**src/rtl/serie_universal_register_if.sv**
```systemverilog
// Control and data bundle for the universal shift register.
// The master side drives the controls; the slave side (the register) returns contents and frame status.
interface serie_universal_register_if #(
    parameter int unsigned WIDTH     = 8,
    parameter int unsigned FRAME_LEN = 8
);
    localparam int unsigned CntW = $clog2(FRAME_LEN + 1);

    logic            Ena;
    logic [1:0]      Mode;
    logic            LeRi;
    logic            Data_In;
    logic [WIDTH-1:0] Par_In;
    logic            Data_Out;
    logic [WIDTH-1:0] Par_Out;
    logic [CntW-1:0] Count;
    logic            Done;

    modport master (
        output Ena, Mode, LeRi, Data_In, Par_In,
        input  Data_Out, Par_Out, Count, Done
    );

    modport slave (
        input  Ena, Mode, LeRi, Data_In, Par_In,
        output Data_Out, Par_Out, Count, Done
    );
endinterface

```
**src/rtl/serie_universal_register.sv**
```systemverilog
// Universal register: hold, shift, rotate and parallel load, with a frame counter that
// pulses Done for one cycle after every FRAME_LEN-th shift or rotate.
module serie_universal_register #(
    parameter int unsigned WIDTH     = 8,
    parameter int unsigned FRAME_LEN = 8
) (
    input logic                        Clk,
    input logic                        Rst,
    serie_universal_register_if.slave  bus
);
    localparam int unsigned CntW = $clog2(FRAME_LEN + 1);
    localparam logic [CntW-1:0] CntLast = CntW'(FRAME_LEN - 1);

    typedef enum logic [1:0] {
        ModeHold   = 2'b00,
        ModeShift  = 2'b01,
        ModeRotate = 2'b10,
        ModeLoad   = 2'b11
    } mode_e;

    logic [WIDTH-1:0] reg_q, reg_d;
    logic [CntW-1:0]  cnt_q, cnt_d;
    logic             done_q, done_d;
    logic             step;
    logic             fill_bit;

    always_ff @(posedge Clk) begin
        if (Rst) begin
            reg_q  <= '0;
            cnt_q  <= '0;
            done_q <= 1'b0;
        end else begin
            reg_q  <= reg_d;
            cnt_q  <= cnt_d;
            done_q <= done_d;
        end
    end

    always_comb begin
        reg_d    = reg_q;
        step     = 1'b0;
        fill_bit = 1'b0;
        cnt_d    = cnt_q;
        done_d   = 1'b0;
        if (bus.Ena) begin
            unique case (mode_e'(bus.Mode))
                ModeHold: ;
                ModeShift, ModeRotate: begin
                    step = 1'b1;
                    // Shift feeds Data_In; rotate recirculates the bit falling off the other end.
                    if (mode_e'(bus.Mode) == ModeShift) begin
                        fill_bit = bus.Data_In;
                    end else begin
                        fill_bit = bus.LeRi ? reg_q[WIDTH-1] : reg_q[0];
                    end
                    if (bus.LeRi) begin
                        reg_d = {reg_q[WIDTH-2:0], fill_bit};
                    end else begin
                        reg_d = {fill_bit, reg_q[WIDTH-1:1]};
                    end
                end
                ModeLoad: begin
                    reg_d = bus.Par_In;
                    cnt_d = '0;
                end
                default: ;
            endcase
        end
        if (step) begin
            if (cnt_q == CntLast) begin
                cnt_d  = '0;
                done_d = 1'b1;
            end else begin
                cnt_d = cnt_q + 1'b1;
            end
        end
    end

    assign bus.Data_Out = bus.LeRi ? reg_q[WIDTH-1] : reg_q[0];
    assign bus.Par_Out  = reg_q;
    assign bus.Count    = cnt_q;
    assign bus.Done     = done_q;
endmodule

```
**src/flat_wrapper.sv**
```systemverilog
// flat-port wrapper written by rule: the top's interface ports become plain ports
module serie_universal_register_flat 
#(
    parameter int unsigned WIDTH     = 8,
    parameter int unsigned FRAME_LEN = 8
)
  (Clk, Rst, bus_Ena, bus_Mode, bus_LeRi, bus_Data_In, bus_Par_In, bus_Data_Out, bus_Par_Out, bus_Count, bus_Done);
  serie_universal_register_if #(.WIDTH(WIDTH), .FRAME_LEN(FRAME_LEN)) bus_i ();
  input logic Clk;
  input logic Rst;
  input wire logic [$bits(bus_i.Ena)-1:0] bus_Ena;
  input wire logic [$bits(bus_i.Mode)-1:0] bus_Mode;
  input wire logic [$bits(bus_i.LeRi)-1:0] bus_LeRi;
  input wire logic [$bits(bus_i.Data_In)-1:0] bus_Data_In;
  input wire logic [$bits(bus_i.Par_In)-1:0] bus_Par_In;
  output wire logic [$bits(bus_i.Data_Out)-1:0] bus_Data_Out;
  output wire logic [$bits(bus_i.Par_Out)-1:0] bus_Par_Out;
  output wire logic [$bits(bus_i.Count)-1:0] bus_Count;
  output wire logic [$bits(bus_i.Done)-1:0] bus_Done;
  assign bus_i.Ena = bus_Ena;
  assign bus_i.Mode = bus_Mode;
  assign bus_i.LeRi = bus_LeRi;
  assign bus_i.Data_In = bus_Data_In;
  assign bus_i.Par_In = bus_Par_In;
  assign bus_Data_Out = bus_i.Data_Out;
  assign bus_Par_Out = bus_i.Par_Out;
  assign bus_Count = bus_i.Count;
  assign bus_Done = bus_i.Done;
  serie_universal_register #(.WIDTH(WIDTH), .FRAME_LEN(FRAME_LEN)) u_core (.Clk(Clk), .Rst(Rst), .bus(bus_i));
endmodule
```
**config.mk**
```make
export PLATFORM = asap7
export DESIGN_NAME = serie_universal_register_flat
export DESIGN_NICKNAME = d
export VERILOG_FILES = /design/src/rtl/serie_universal_register_if.sv /design/src/rtl/serie_universal_register.sv /design/src/flat_wrapper.sv
export SDC_FILE = /design/constraint.sdc
export NUM_CORES = 1
export LEC_CHECK = 0
export BUFFER_PORTS_ARGS = -buffer_cell BUFx2_ASAP7_75t_R
export CAP_MARGIN = 40
export CORE_ASPECT_RATIO = 0.75
export CORE_MARGIN = 1
export CORE_UTILIZATION = 35
export CORNER = WC
export CTS_BUF_LIST = BUFx2_ASAP7_75t_R BUFx4_ASAP7_75t_R BUFx8_ASAP7_75t_R
export DETAILED_ROUTE_END_ITERATION = 7
export PLACE_DENSITY_LB_ADDON = 0.12
export SYNTH_ARGS = -nofsm -noshare
export SYNTH_HDL_FRONTEND = slang
export SYNTH_SLANG_ARGS = --single-unit
```
**constraint.sdc**
```tcl
# times in ps, capacitances in fF
create_clock -name Clk -period 480 [get_ports Clk]
set_input_delay 24 -clock Clk [delete_from_list [all_inputs] [get_ports Clk]]
set_output_delay 24 -clock Clk [all_outputs]
set_load 5 [all_outputs]
```
==> summary.txt, run 1 <==
Cells and area
  • Final instance area: 14.6 um^2
  • Sequential cell area: 3.79 um^2
  • Multi-input gate area: 6.39 um^2
  • Area added between synthesis and finish: 15.8%
  • Share of layout cells above drive strength 1: 45.8%
  • Diode count: 0
  • Final nets: 147
  • Final non-filler cell total: 167
  • Fillers: 192

STA
  • Final period util: 60.2%
  • Setup Viol. Count Final: 0
  • Fmax: 3.46 GHz
  • Max-slew violations: 0
  • RSZ-0062 raised after global routing: false
  • Min Tclk post-route: 289 ps
  • Setup TNS Final: 0 ps
  • Worst slew margin: 52.8%
  • Final Hold Viols: 0
  • Worst Tran Pin Value: 151 ps
  • Clk_skew: 5.31 ps

Global routing
  • Gr ovfl total: 0
  • First-pass GRT wire length: 423 um
  • GR Util All Layers: 5.30%
  • Largest net degree at the start of global routing: 17
  • Vias in the first global route: 1027

Clock network
  • Post-CTS Resized: 0
  • Clk root buf: BUFx2
  • Setup bufs post-CTS: 0
  • Skew-Pair Late Insertion Delay: 63 ps
  • Sink Count: 13
  • CTS clock-pin slew for the worst setup and hold paths: 41 ps
  • Cts bufs inserted: 3
  • H-tree Lvls: 1
  • CTS tree: built
  • Clk buf depth: 2

Synth
  • Top_reg_cell synth: DFFHQNx1
  • Synth top cells by count: 17 x AO21x1, 16 x INVx1, 13 x DFFHQNx1
  • Register area share after synthesis: 30.2%
  • Synthesis Warnings: 1
  • Cell Area, Synth: 12.6 um^2
  • Net Count, Synth: 125
  • Yosys top cell by area: DFFHQNx1
  • Synth cell types: 20
  • Yosys top cell area share: 30.2%
  • Number of synthesized register bits: 13
  • Area contributors post-synth: DFFHQNx1 30%, AO21x1 12%, OA211x2 9.3%, OA21x2 8.9%, BUFx6f 8.1%
  • Cells after synthesis: 110
  • Mean area per synthesized cell: 0.114 um^2
  • Most common cell in the synthesized netlist: AO21x1
  • Post-synth ARST share: 0%

Placement
  • Placed instance area: 14.1 um^2
  • # port buffers: 28
  • Placed Cells: 161
  • Final HPWL DP: 189 um
  • GP Congestion: 0.477

Die
  • Die height: 7.19 um
  • Die area: 64.1 um^2
  • Io pins: 29
  • Initial Util: 37.7%
  • Core footprint: 33.3 um^2
  • Die width: 8.92 um
  • Core Rows: 18

Route
  • Post-route ant nets: 0
  • Drt pass-1 iters: 2
  • Final wirelength: 254 um
  • Avg WL per Cell: 1.52 um
  • Residual DRC: 0
  • Vias: 1016
  • Drt initial violations: 38
  • Via/cell ratio: 6.08

Worst setup path
  • CP Launch Type: flip-flop
  • Critical path class: reg2out
  • FF-to-FF setup slack: 227 ps
  • CP top delay family: flip-flops
  • CP peak stage delay: 95 ps
  • Max stage delay cell, worst path: DFFHQNx1
  • CP cell instances: INVx2, OA21x2, BUFx2
  • Crit end category: output port
  • Crit-path max FO: 4
  • Required time of the critical path: 456 ps
  • Worst Path Buf+Inv: 2
  • Arr. time, crit path: 265 ps

Power and ir drop
  • IR drop worst, VDD: 1090 uV
  • Power per cell area: 4320 mW/mm^2
  • Leakage: 167 nW

Outcome
  • Status: finished clean

Worst hold path
  • Min-delay worst type: in2reg

Run
  • Max-cap check violation count: 0
flip-flops by register name, summed over array words and instances (netlist names):
signal,cells
u_core.bus.Done,1
u_core.bus.Par_Out,8
u_core.bus.Count,4
worst reg2reg max path, stage delays in order, from the launching register on:
cell,delay [ps]
DFFHQNx1,95
INVx2,23
OA21x2,40
OA211x2,49
OA211x2,49
layout by cell type, fill, tap and decap left out, types with 2 or more instances in the layout:
cell      count
AND4x1        2
OR3x1         5
DFFHQNx1     13
AND2x2        3
OA211x2      10
NAND2x1      10
AO21x1       17
INVx1        16
OR4x1         3
BUFx2        34
OA21x2       11
AOI21x1       2
power breakdown:
| part | internal [W] | switching [W] | total [W] |
|---|---|---|---|
| sequential | 0.0000270 | 0.00000118 | 0.0000282 |
| combinational | 0.00000894 | 0.0000103 | 0.0000193 |
| clock | 0.00000658 | 0.00000868 | 0.0000153 |
| total | 0.0000426 | 0.0000201 | 0.0000629 |
metal layers:
metal  vias up  share of wire [%]  routed length, um  global-route usage (%)
M7           -                  0                  0                       0
M3          68                 44                111                    10.1
M1         407                  -                  -                       -
M5           0                6.7                 17                    2.71
M2         516                 38                 96                    10.3
M4          25                 11                 29                    2.99
M6           0                  0                  0                       0
final cells by class:
type | instances | share of cell area, %
multi-input cells | 66 | 43.9
repair buffers | 30 | 15.0
well taps | 36 | 7.21
clock buffers | 4 | 2.00
flip-flops and latches | 13 | 26.1
inverters | 18 | 5.81
metrics by stage:
stage / worst slack [ps] / hold WS, ps / power [W] / util [%]
detailed placement: 166 / 49.3 / 0.0000485 / 42.3
global route: 180 / 15.2 / 0.0000649 / 43.7
global placement: 172 / 48.4 / 0.0000485 / 42.3
finish: 191 / 17.1 / 0.0000629 / 43.7
CTS: 190 / 15.7 / 0.0000632 / 43.7
floorplan: 164 / 15.3 / 0.0000468 / -
cell families after synthesis:
family / synth area share (%)
AOI/OAI and AO/OA: 32.8
buffers and inverters: 19.0
and+or+nand+nor: 18.0
DFF: 30.2
timing repair:
item,in CTS,in global routing
hold endpoints to repair,3,0
endpoints found under the setup margin,0,0
hold buffers,2,0
worst paths after layout:
path / from / end / cells past startpoint
hold reg to reg: u_core.bus.Count[3] / u_core.bus.Count[3] / 2
setup reg to reg: u_core.bus.Par_Out[0] / u_core.bus.Par_Out[0] / 4
setup / recovery: u_core.bus.Par_Out[0] / bus_Data_Out / 3
hold / removal: Rst / u_core.bus.Count[3] / 4
(Power assumes the default switching activity.)
==> inputs of run 2 (changes only) <==
clock period = 230 ps   (was 480 ps; I/O delays follow)
==> run 2 against run 1 <==
- sequential power grew 110%
- clock skew shrank 0.74 ps
- largest power group is now combinational logic
- setup slack lost 250 ps
- hold slack lost 13 ps
- total power grew 140%
- register-to-register slack lost 270 ps
- largest cell class unchanged
- the run now ends with negative setup slack unresolved
- critical path type unchanged
==> summary.txt, run 2 (same netlist as run 1, synthesis figures left out) <==
STA
  • Final setup margin: -55.9 ps (was 191 ps)
  • Worst hold slack: 3.83 ps (was 17.1 ps)
  • Worst Tran Pin Value: 65.0 ps (was 151 ps)
  • Worst slew margin: 79.7% (was 52.8%)
  • Max-slew violations: 0 (unchanged)
  • Final period util: 124%
  • Setup Viol. Count Final: 24 (was 0)
  • Fmax: 3.50 GHz
  • RSZ-0062 raised after global routing: true (was false)
  • Clk_skew: 4.56 ps (was 5.31 ps)
  • Min Tclk post-route: 286 ps
  • Final Hold Viols: 0 (unchanged)

Route
  • Drt pass-1 iters: 2 (unchanged)
  • Post-route ant nets: 0 (unchanged)
  • Drt initial violations: 38 (unchanged)
  • Via/cell ratio: 5.71 (was 6.08)
  • Residual DRC: 0 (unchanged)
  • Vias: 1136 (was 1016)
  • Avg WL per Cell: 1.52 um (about the same)
  • Final wirelength: 302 um (was 254 um)

Clock network
  • Clk root buf: BUFx2 (unchanged)
  • CTS tree: built (unchanged)
  • CTS clock-pin slew for the worst setup and hold paths: 39 ps (was 41 ps)
  • Sink Count: 13 (unchanged)
  • Skew-Pair Late Insertion Delay: 63 ps (about the same)
  • Clk buf depth: 2 (unchanged)
  • H-tree Lvls: 1 (unchanged)
  • Cts bufs inserted: 3 (unchanged)

Die
  • Die area: 64.1 um^2 (unchanged)
  • Die width: 8.92 um (unchanged)
  • Core Rows: 18 (unchanged)
  • Core footprint: 33.3 um^2 (unchanged)
  • Die height: 7.19 um (unchanged)
  • Initial Util: 37.7% (unchanged)
  • Io pins: 29 (unchanged)

Cells and area
  • Fillers: 196 (was 192)
  • Final nets: 179 (was 147)
  • Most frequent cells in the layout: 35 x BUFx2, 17 x AO21x1, 14 x BUFx6f, 14 x BUFx3, 13 x DFFHQNx1 (was 34 x BUFx2, 17 x AO21x1, 16 x INVx1, 13 x DFFHQNx1, 11 x OA21x2)
  • Final instance area: 18.8 um^2 (was 14.6 um^2)
  • Final non-filler cell total: 199 (was 167)
  • Max reg flops: 8 (unchanged)
  • Share of layout cells above drive strength 1: 62.0% (was 45.8%)
  • Area added between synthesis and finish: 49.8% (was 15.8%)
  • Diode count: 0 (unchanged)
  • Commonest non-fill, non-tap cell in the layout: BUFx2 (unchanged)

Global routing
  • GR Util All Layers: 6.31% (was 5.30%)
  • Largest net degree at the start of global routing: 12 (was 17)
  • First-pass GRT wire length: 499 um (was 423 um)
  • Gr ovfl total: 0 (unchanged)
  • Vias in the first global route: 1146 (was 1027)

Worst hold path
  • Worst Hold End: u_core.bus.Count[3] (unchanged)
  • Min-delay src: Rst (unchanged)
  • Min-delay worst type: in2reg (unchanged)
  • Min-Delay Path Depth: 4 (unchanged)

Worst setup path
  • R2R Path Start: u_core.bus.Par_Out[0] (unchanged)
  • Worst Path Buf+Inv: 3 (was 2)
  • Critical path origin: u_core.bus.Par_Out[0] (unchanged)
  • CP peak stage delay: 94 ps (was 95 ps)
  • RR Endpoint: u_core.bus.Par_Out[7] (was u_core.bus.Par_Out[0])
  • CP cell instances: INVx2, OA21x2, BUFx3, BUFx6f (was INVx2, OA21x2, BUFx2)
  • CP Launch Type: flip-flop (unchanged)
  • Crit end category: output port (unchanged)
  • Max stage delay cell, worst path: DFFHQNx1 (unchanged)
  • CP top delay family: flip-flops (unchanged)
  • R2R depth: 5 (was 4)
  • Critical path class: reg2out (unchanged)
  • Crit-path max FO: 3 (was 4)
  • FF-to-FF setup slack: -46 ps (was 227 ps)
  • Required time of the critical path: 219 ps (was 456 ps)
  • Arr. time, crit path: 274 ps (was 265 ps)

Placement
  • # port buffers: 28 (unchanged)
  • Placed instance area: 16.1 um^2 (was 14.1 um^2)
  • Final HPWL DP: 214 um (was 189 um)
  • GP Congestion: 0.492 (was 0.477)
  • Placed Cells: 183 (was 161)

Power and ir drop
  • Leakage: 286 nW (was 167 nW)
  • Sequential share of power: 38.6% (was 44.9%)
  • Int Pwr: 0.000106 W (was 0.0000426 W)
  • Sw Ratio: 30.6% (was 32.0%)
  • Power per cell area: 8140 mW/mm^2 (was 4320 mW/mm^2)
  • Final Power: 0.000153 W (was 0.0000629 W)
  • Comb power frac: 40.9% (was 30.8%)
  • IR drop worst, VDD: 2160 uV (was 1090 uV)
  • Sw power: 0.0000469 W (was 0.0000201 W)
  • Clock share of power: 20.5% (was 24.3%)

Outcome
  • Failing checks: negative setup slack
  • Status: finished with violations (was finished clean)

Run
  • Max-cap check violation count: 0 (unchanged)
[run 2: cell count changes in the layout (fill, tap and decap cells not counted)]
cell,before,now
INVx1,16,7
BUFx12f,0,3
INVx3,0,1
BUFx3,0,14
INVx2,1,9
BUFx6f,0,14
BUFx2,34,35
[run 2: repair_timing]
| action | 4_1_cts | 5_1_grt |
|---|---|---|
| pin swaps | 8 | 1 |
| hold buffers | 2 | 0 |
| setup endpoints to repair | 25 | 25 |
| gates resized for setup | 49 | 5 |
| endpoints found under the hold margin | 3 | 0 |
| setup buffers | 10 | 1 |
[run 2: power by group through the flow]
| stage | logic, W | clock network [W] | registers (W) |
|---|---|---|---|
| after CTS | 0.0000602 | 0.0000322 | 0.0000591 |
| final | 0.0000627 | 0.0000314 | 0.0000592 |
| after global placement | 0.0000481 | 0 | 0.0000614 |
| after detailed placement | 0.0000481 | 0 | 0.0000614 |
| after global routing | 0.0000652 | 0.0000342 | 0.0000593 |
| after floorplan | 0.0000371 | 0 | 0.0000612 |
[run 2: worst reg2reg max path, stage delays in order, from the launching register on]
cell      delay (ps)
DFFHQNx1          94
INVx2             20
BUFx2             33
OA211x2           52
OR4x1             56
AND3x1            26
[run 2: metal layers]
layer	routed length, um	GRT usage, %	vias to the layer above
M1	-	-	471
M4	39	3.77	21
M7	0	0	-
M5	15	2.09	0
M2	118	13.3	571
M6	0	0	0
M3	128	11.8	73
[run 2: how the worst max path moves through the flow]
stage	end	slack [ps]	cells after the start
3_5_place_dp	u_core.bus.Par_Out[0]	-21	4
3_3_place_gp	u_core.bus.Par_Out[0]	-20	4
2_1_floorplan	u_core.bus.Par_Out[0]	-84	5
6_report	bus_Data_Out	-56	4
5_1_grt	bus_Data_Out	-66	4
4_1_cts	bus_Data_Out	-54	4
[run 2: stage by stage]
stage	setup TNS, ps	util (%)	setup slack (ps)
after floorplan	-442	-	-84.2
after CTS	-476	55.4	-54.5
after detailed placement	-134	48.3	-21.0
final	-480	56.5	-55.9
after global placement	-129	48.3	-19.7
after global routing	-685	56.5	-66.1
[run 2: final cells by class]
cell class	instances	area (um^2)	share of cell area, %
Clock buffer	4	0.292	1.55
Inverter	18	0.991	5.27
Multi-Input combinational cell	66	6.39	33.9
Sequential cell	13	3.79	20.1
Tap cell	36	1.05	5.58
Timing Repair Buffer	62	6.31	33.5
==> inputs of run 3 (changes only) <==
CTS_BUF_LIST = BUFx8_ASAP7_75t_R   (was BUFx2_ASAP7_75t_R BUFx4_ASAP7_75t_R BUFx8_ASAP7_75t_R)
==> run 3 against run 2 <==
- total power grew 15%
- core utilization grew 0.35 points
- combinational power shrank 1%
- critical path depth is the same
- critical endpoint unchanged
- maximum frequency grew 3.3%
- the flow still finishes with violations (negative setup slack)
- sequential share of layout area shrank 0.12 points
- setup slack gained 9.0 ps
- count of clock-buffer cells in the layout shrank 1
- sequential cell count is the same
- first-iteration DRC count grew 7.9%
- routed wire length shrank 1.3%
==> summary.txt, run 3 (same netlist as run 1, synthesis figures left out) <==
Placement
  • Placed Cells: 183 (unchanged)
  • GP Congestion: 0.492 (unchanged)
  • Final HPWL DP: 214 um (unchanged)
  • # port buffers: 28 (unchanged)

Clock network
  • Sink Count: 13 (unchanged)
  • CTS clock-pin slew for the worst setup and hold paths: 18 ps (was 39 ps)
  • Skew-Pair Late Insertion Delay: 61 ps (was 63 ps)
  • H-tree Lvls: 1 (unchanged)
  • CTS tree: built (unchanged)
  • Cts bufs inserted: 3 (unchanged)
  • Clk buf depth: 2 (unchanged)
  • Clk root buf: BUFx8 (was BUFx2)

Outcome
  • Failing checks: negative setup slack (unchanged)
  • Status: finished with violations (unchanged)

Global routing
  • Gr ovfl total: 0 (unchanged)
  • First-pass GRT wire length: 494 um (was 499 um)
  • Largest net degree at the start of global routing: 12 (unchanged)
  • GR Util All Layers: 6.19% (was 6.31%)
  • Vias in the first global route: 1141 (was 1146)

Cells and area
  • Commonest non-fill, non-tap cell in the layout: BUFx2 (unchanged)
  • Fillers: 192 (was 196)
  • Area added between synthesis and finish: 50.7% (was 49.8%)
  • Share of layout cells above drive strength 1: 60.9% (was 62.0%)
  • Max reg flops: 8 (unchanged)
  • Final nets: 177 (was 179)
  • Diode count: 0 (unchanged)
  • Final non-filler cell total: 197 (was 199)
  • Most frequent cells in the layout: 30 x BUFx2, 17 x AO21x1, 14 x BUFx6f, 13 x BUFx3, 13 x DFFHQNx1 (was 35 x BUFx2, 17 x AO21x1, 14 x BUFx6f, 14 x BUFx3, 13 x DFFHQNx1)
  • Multi-input gate area: 6.39 um^2 (unchanged)
  • Sequential cell area: 3.79 um^2 (unchanged)

Worst setup path
  • Arr. time, crit path: 265 ps (was 274 ps)
  • Crit-path max FO: 3 (unchanged)
  • Crit end category: output port (unchanged)
  • FF-to-FF setup slack: -45 ps (was -46 ps)
  • CP Launch Type: flip-flop (unchanged)
  • Required time of the critical path: 219 ps (about the same)
  • Critical path class: reg2out (unchanged)

STA
  • RSZ-0062 raised after global routing: true (unchanged)
  • Clk_skew: 1.52 ps (was 4.56 ps)
  • Min Tclk post-route: 277 ps (was 286 ps)
  • Max-slew violations: 0 (unchanged)
  • Setup Viol. Count Final: 19 (was 24)
  • Final setup margin: -46.9 ps (was -55.9 ps)
  • Worst Tran Pin Value: 64.9 ps (was 65.0 ps)
  • Fmax: 3.61 GHz (was 3.50 GHz)
  • Final period util: 120% (was 124%)
  • Final Hold Viols: 0 (unchanged)
  • Worst slew margin: 79.7% (about the same)

Route
  • Via/cell ratio: 5.69 (was 5.71)
  • Drt pass-1 iters: 2 (unchanged)
  • Final wirelength: 298 um (was 302 um)
  • Drt initial violations: 41 (was 38)
  • Vias: 1121 (was 1136)
  • Residual DRC: 0 (unchanged)
  • Avg WL per Cell: 1.51 um (was 1.52 um)
  • Post-route ant nets: 0 (unchanged)

Die
  • Initial Util: 37.7% (unchanged)
  • Core footprint: 33.3 um^2 (unchanged)
  • Core Rows: 18 (unchanged)
  • Die width: 8.92 um (unchanged)
  • Die area: 64.1 um^2 (unchanged)
  • Die height: 7.19 um (unchanged)
  • Io pins: 29 (unchanged)

Power and ir drop
  • Leakage: 289 nW (was 286 nW)
  • Final Power: 0.000176 W (was 0.000153 W)
  • IR drop worst, VDD: 2890 uV (was 2160 uV)
  • Power per cell area: 9270 mW/mm^2 (was 8140 mW/mm^2)

Run
  • Max-cap check violation count: 0 (unchanged)

Worst hold path
  • Min-delay worst type: in2reg (unchanged)
[run 3: cell count changes in the layout (fill, tap and decap cells not counted), sizes merged]
cell and change:
BUF -3, INV +1
[run 3: worst paths after layout]
kind,from,to,cells after the start
min,Rst,u_core.bus.Count[3],4
max,u_core.bus.Par_Out[0],bus_Data_Out,4
min reg2reg,u_core.bus.Count[3],u_core.bus.Count[3],2
max reg2reg,u_core.bus.Par_Out[0],u_core.bus.Par_Out[7],5
[run 3: what timing repair did]
item                                    in CTS  in global routing
hold buffers                                 2                  0
hold endpoints to repair                     3                  0
endpoints found under the setup margin      21                 25
setup buffers                                7                  2
gates resized for setup                     48                  6
cloned                                       0                  0
pin swaps                                    6                  3
[run 3: critical path, stage by stage (launching register included)]
cell and delay, ps:
DFFHQNx1 87, INVx2 20, OA21x2 40, BUFx3 29, BUFx6f 28
[run 3: per-layer routing]
layer	wire [um]	vias to the layer above	track usage [%]	part of all wire, %
M1	-	467	-	-
M2	115	553	13.3	39
M3	124	83	11.4	42
M4	43	18	3.77	14
M5	15	0	2.02	5.0
M6	0	0	0	0
M7	0	-	0	0
[run 3: power breakdown]
group	internal [W]	switching (W)
clock	0.0000352	0.0000184
sequential	0.0000570	0.00000274
combinational	0.0000355	0.0000264
total	0.000128	0.0000475
[run 3: area by class of cell]
class	instances	share of cell area (%)
Multi-Input combinational cell	66	33.7
Timing Repair Buffer	60	32.5
Sequential cell	13	20.0
Tap cell	36	5.54
Inverter	18	5.23
Clock buffer	3	2.77
Clock inverter	1	0.231
[run 3: metrics by stage]
step / instance area, um^2 / setup TNS [ps] / hold WS, ps / worst slack, ps / util, %
after floorplan: 12.7 / -442 / 2.82 / -84.2 / -
after global placement: 16.1 / -129 / 37.4 / -19.7 / 48.3
after detailed placement: 16.1 / -134 / 38.2 / -21.0 / 48.3
after CTS: 18.5 / -297 / 11.9 / -44.5 / 55.5
after global routing: 18.9 / -446 / 12.9 / -53.3 / 56.8
final: 18.9 / -317 / 11.9 / -46.9 / 56.8
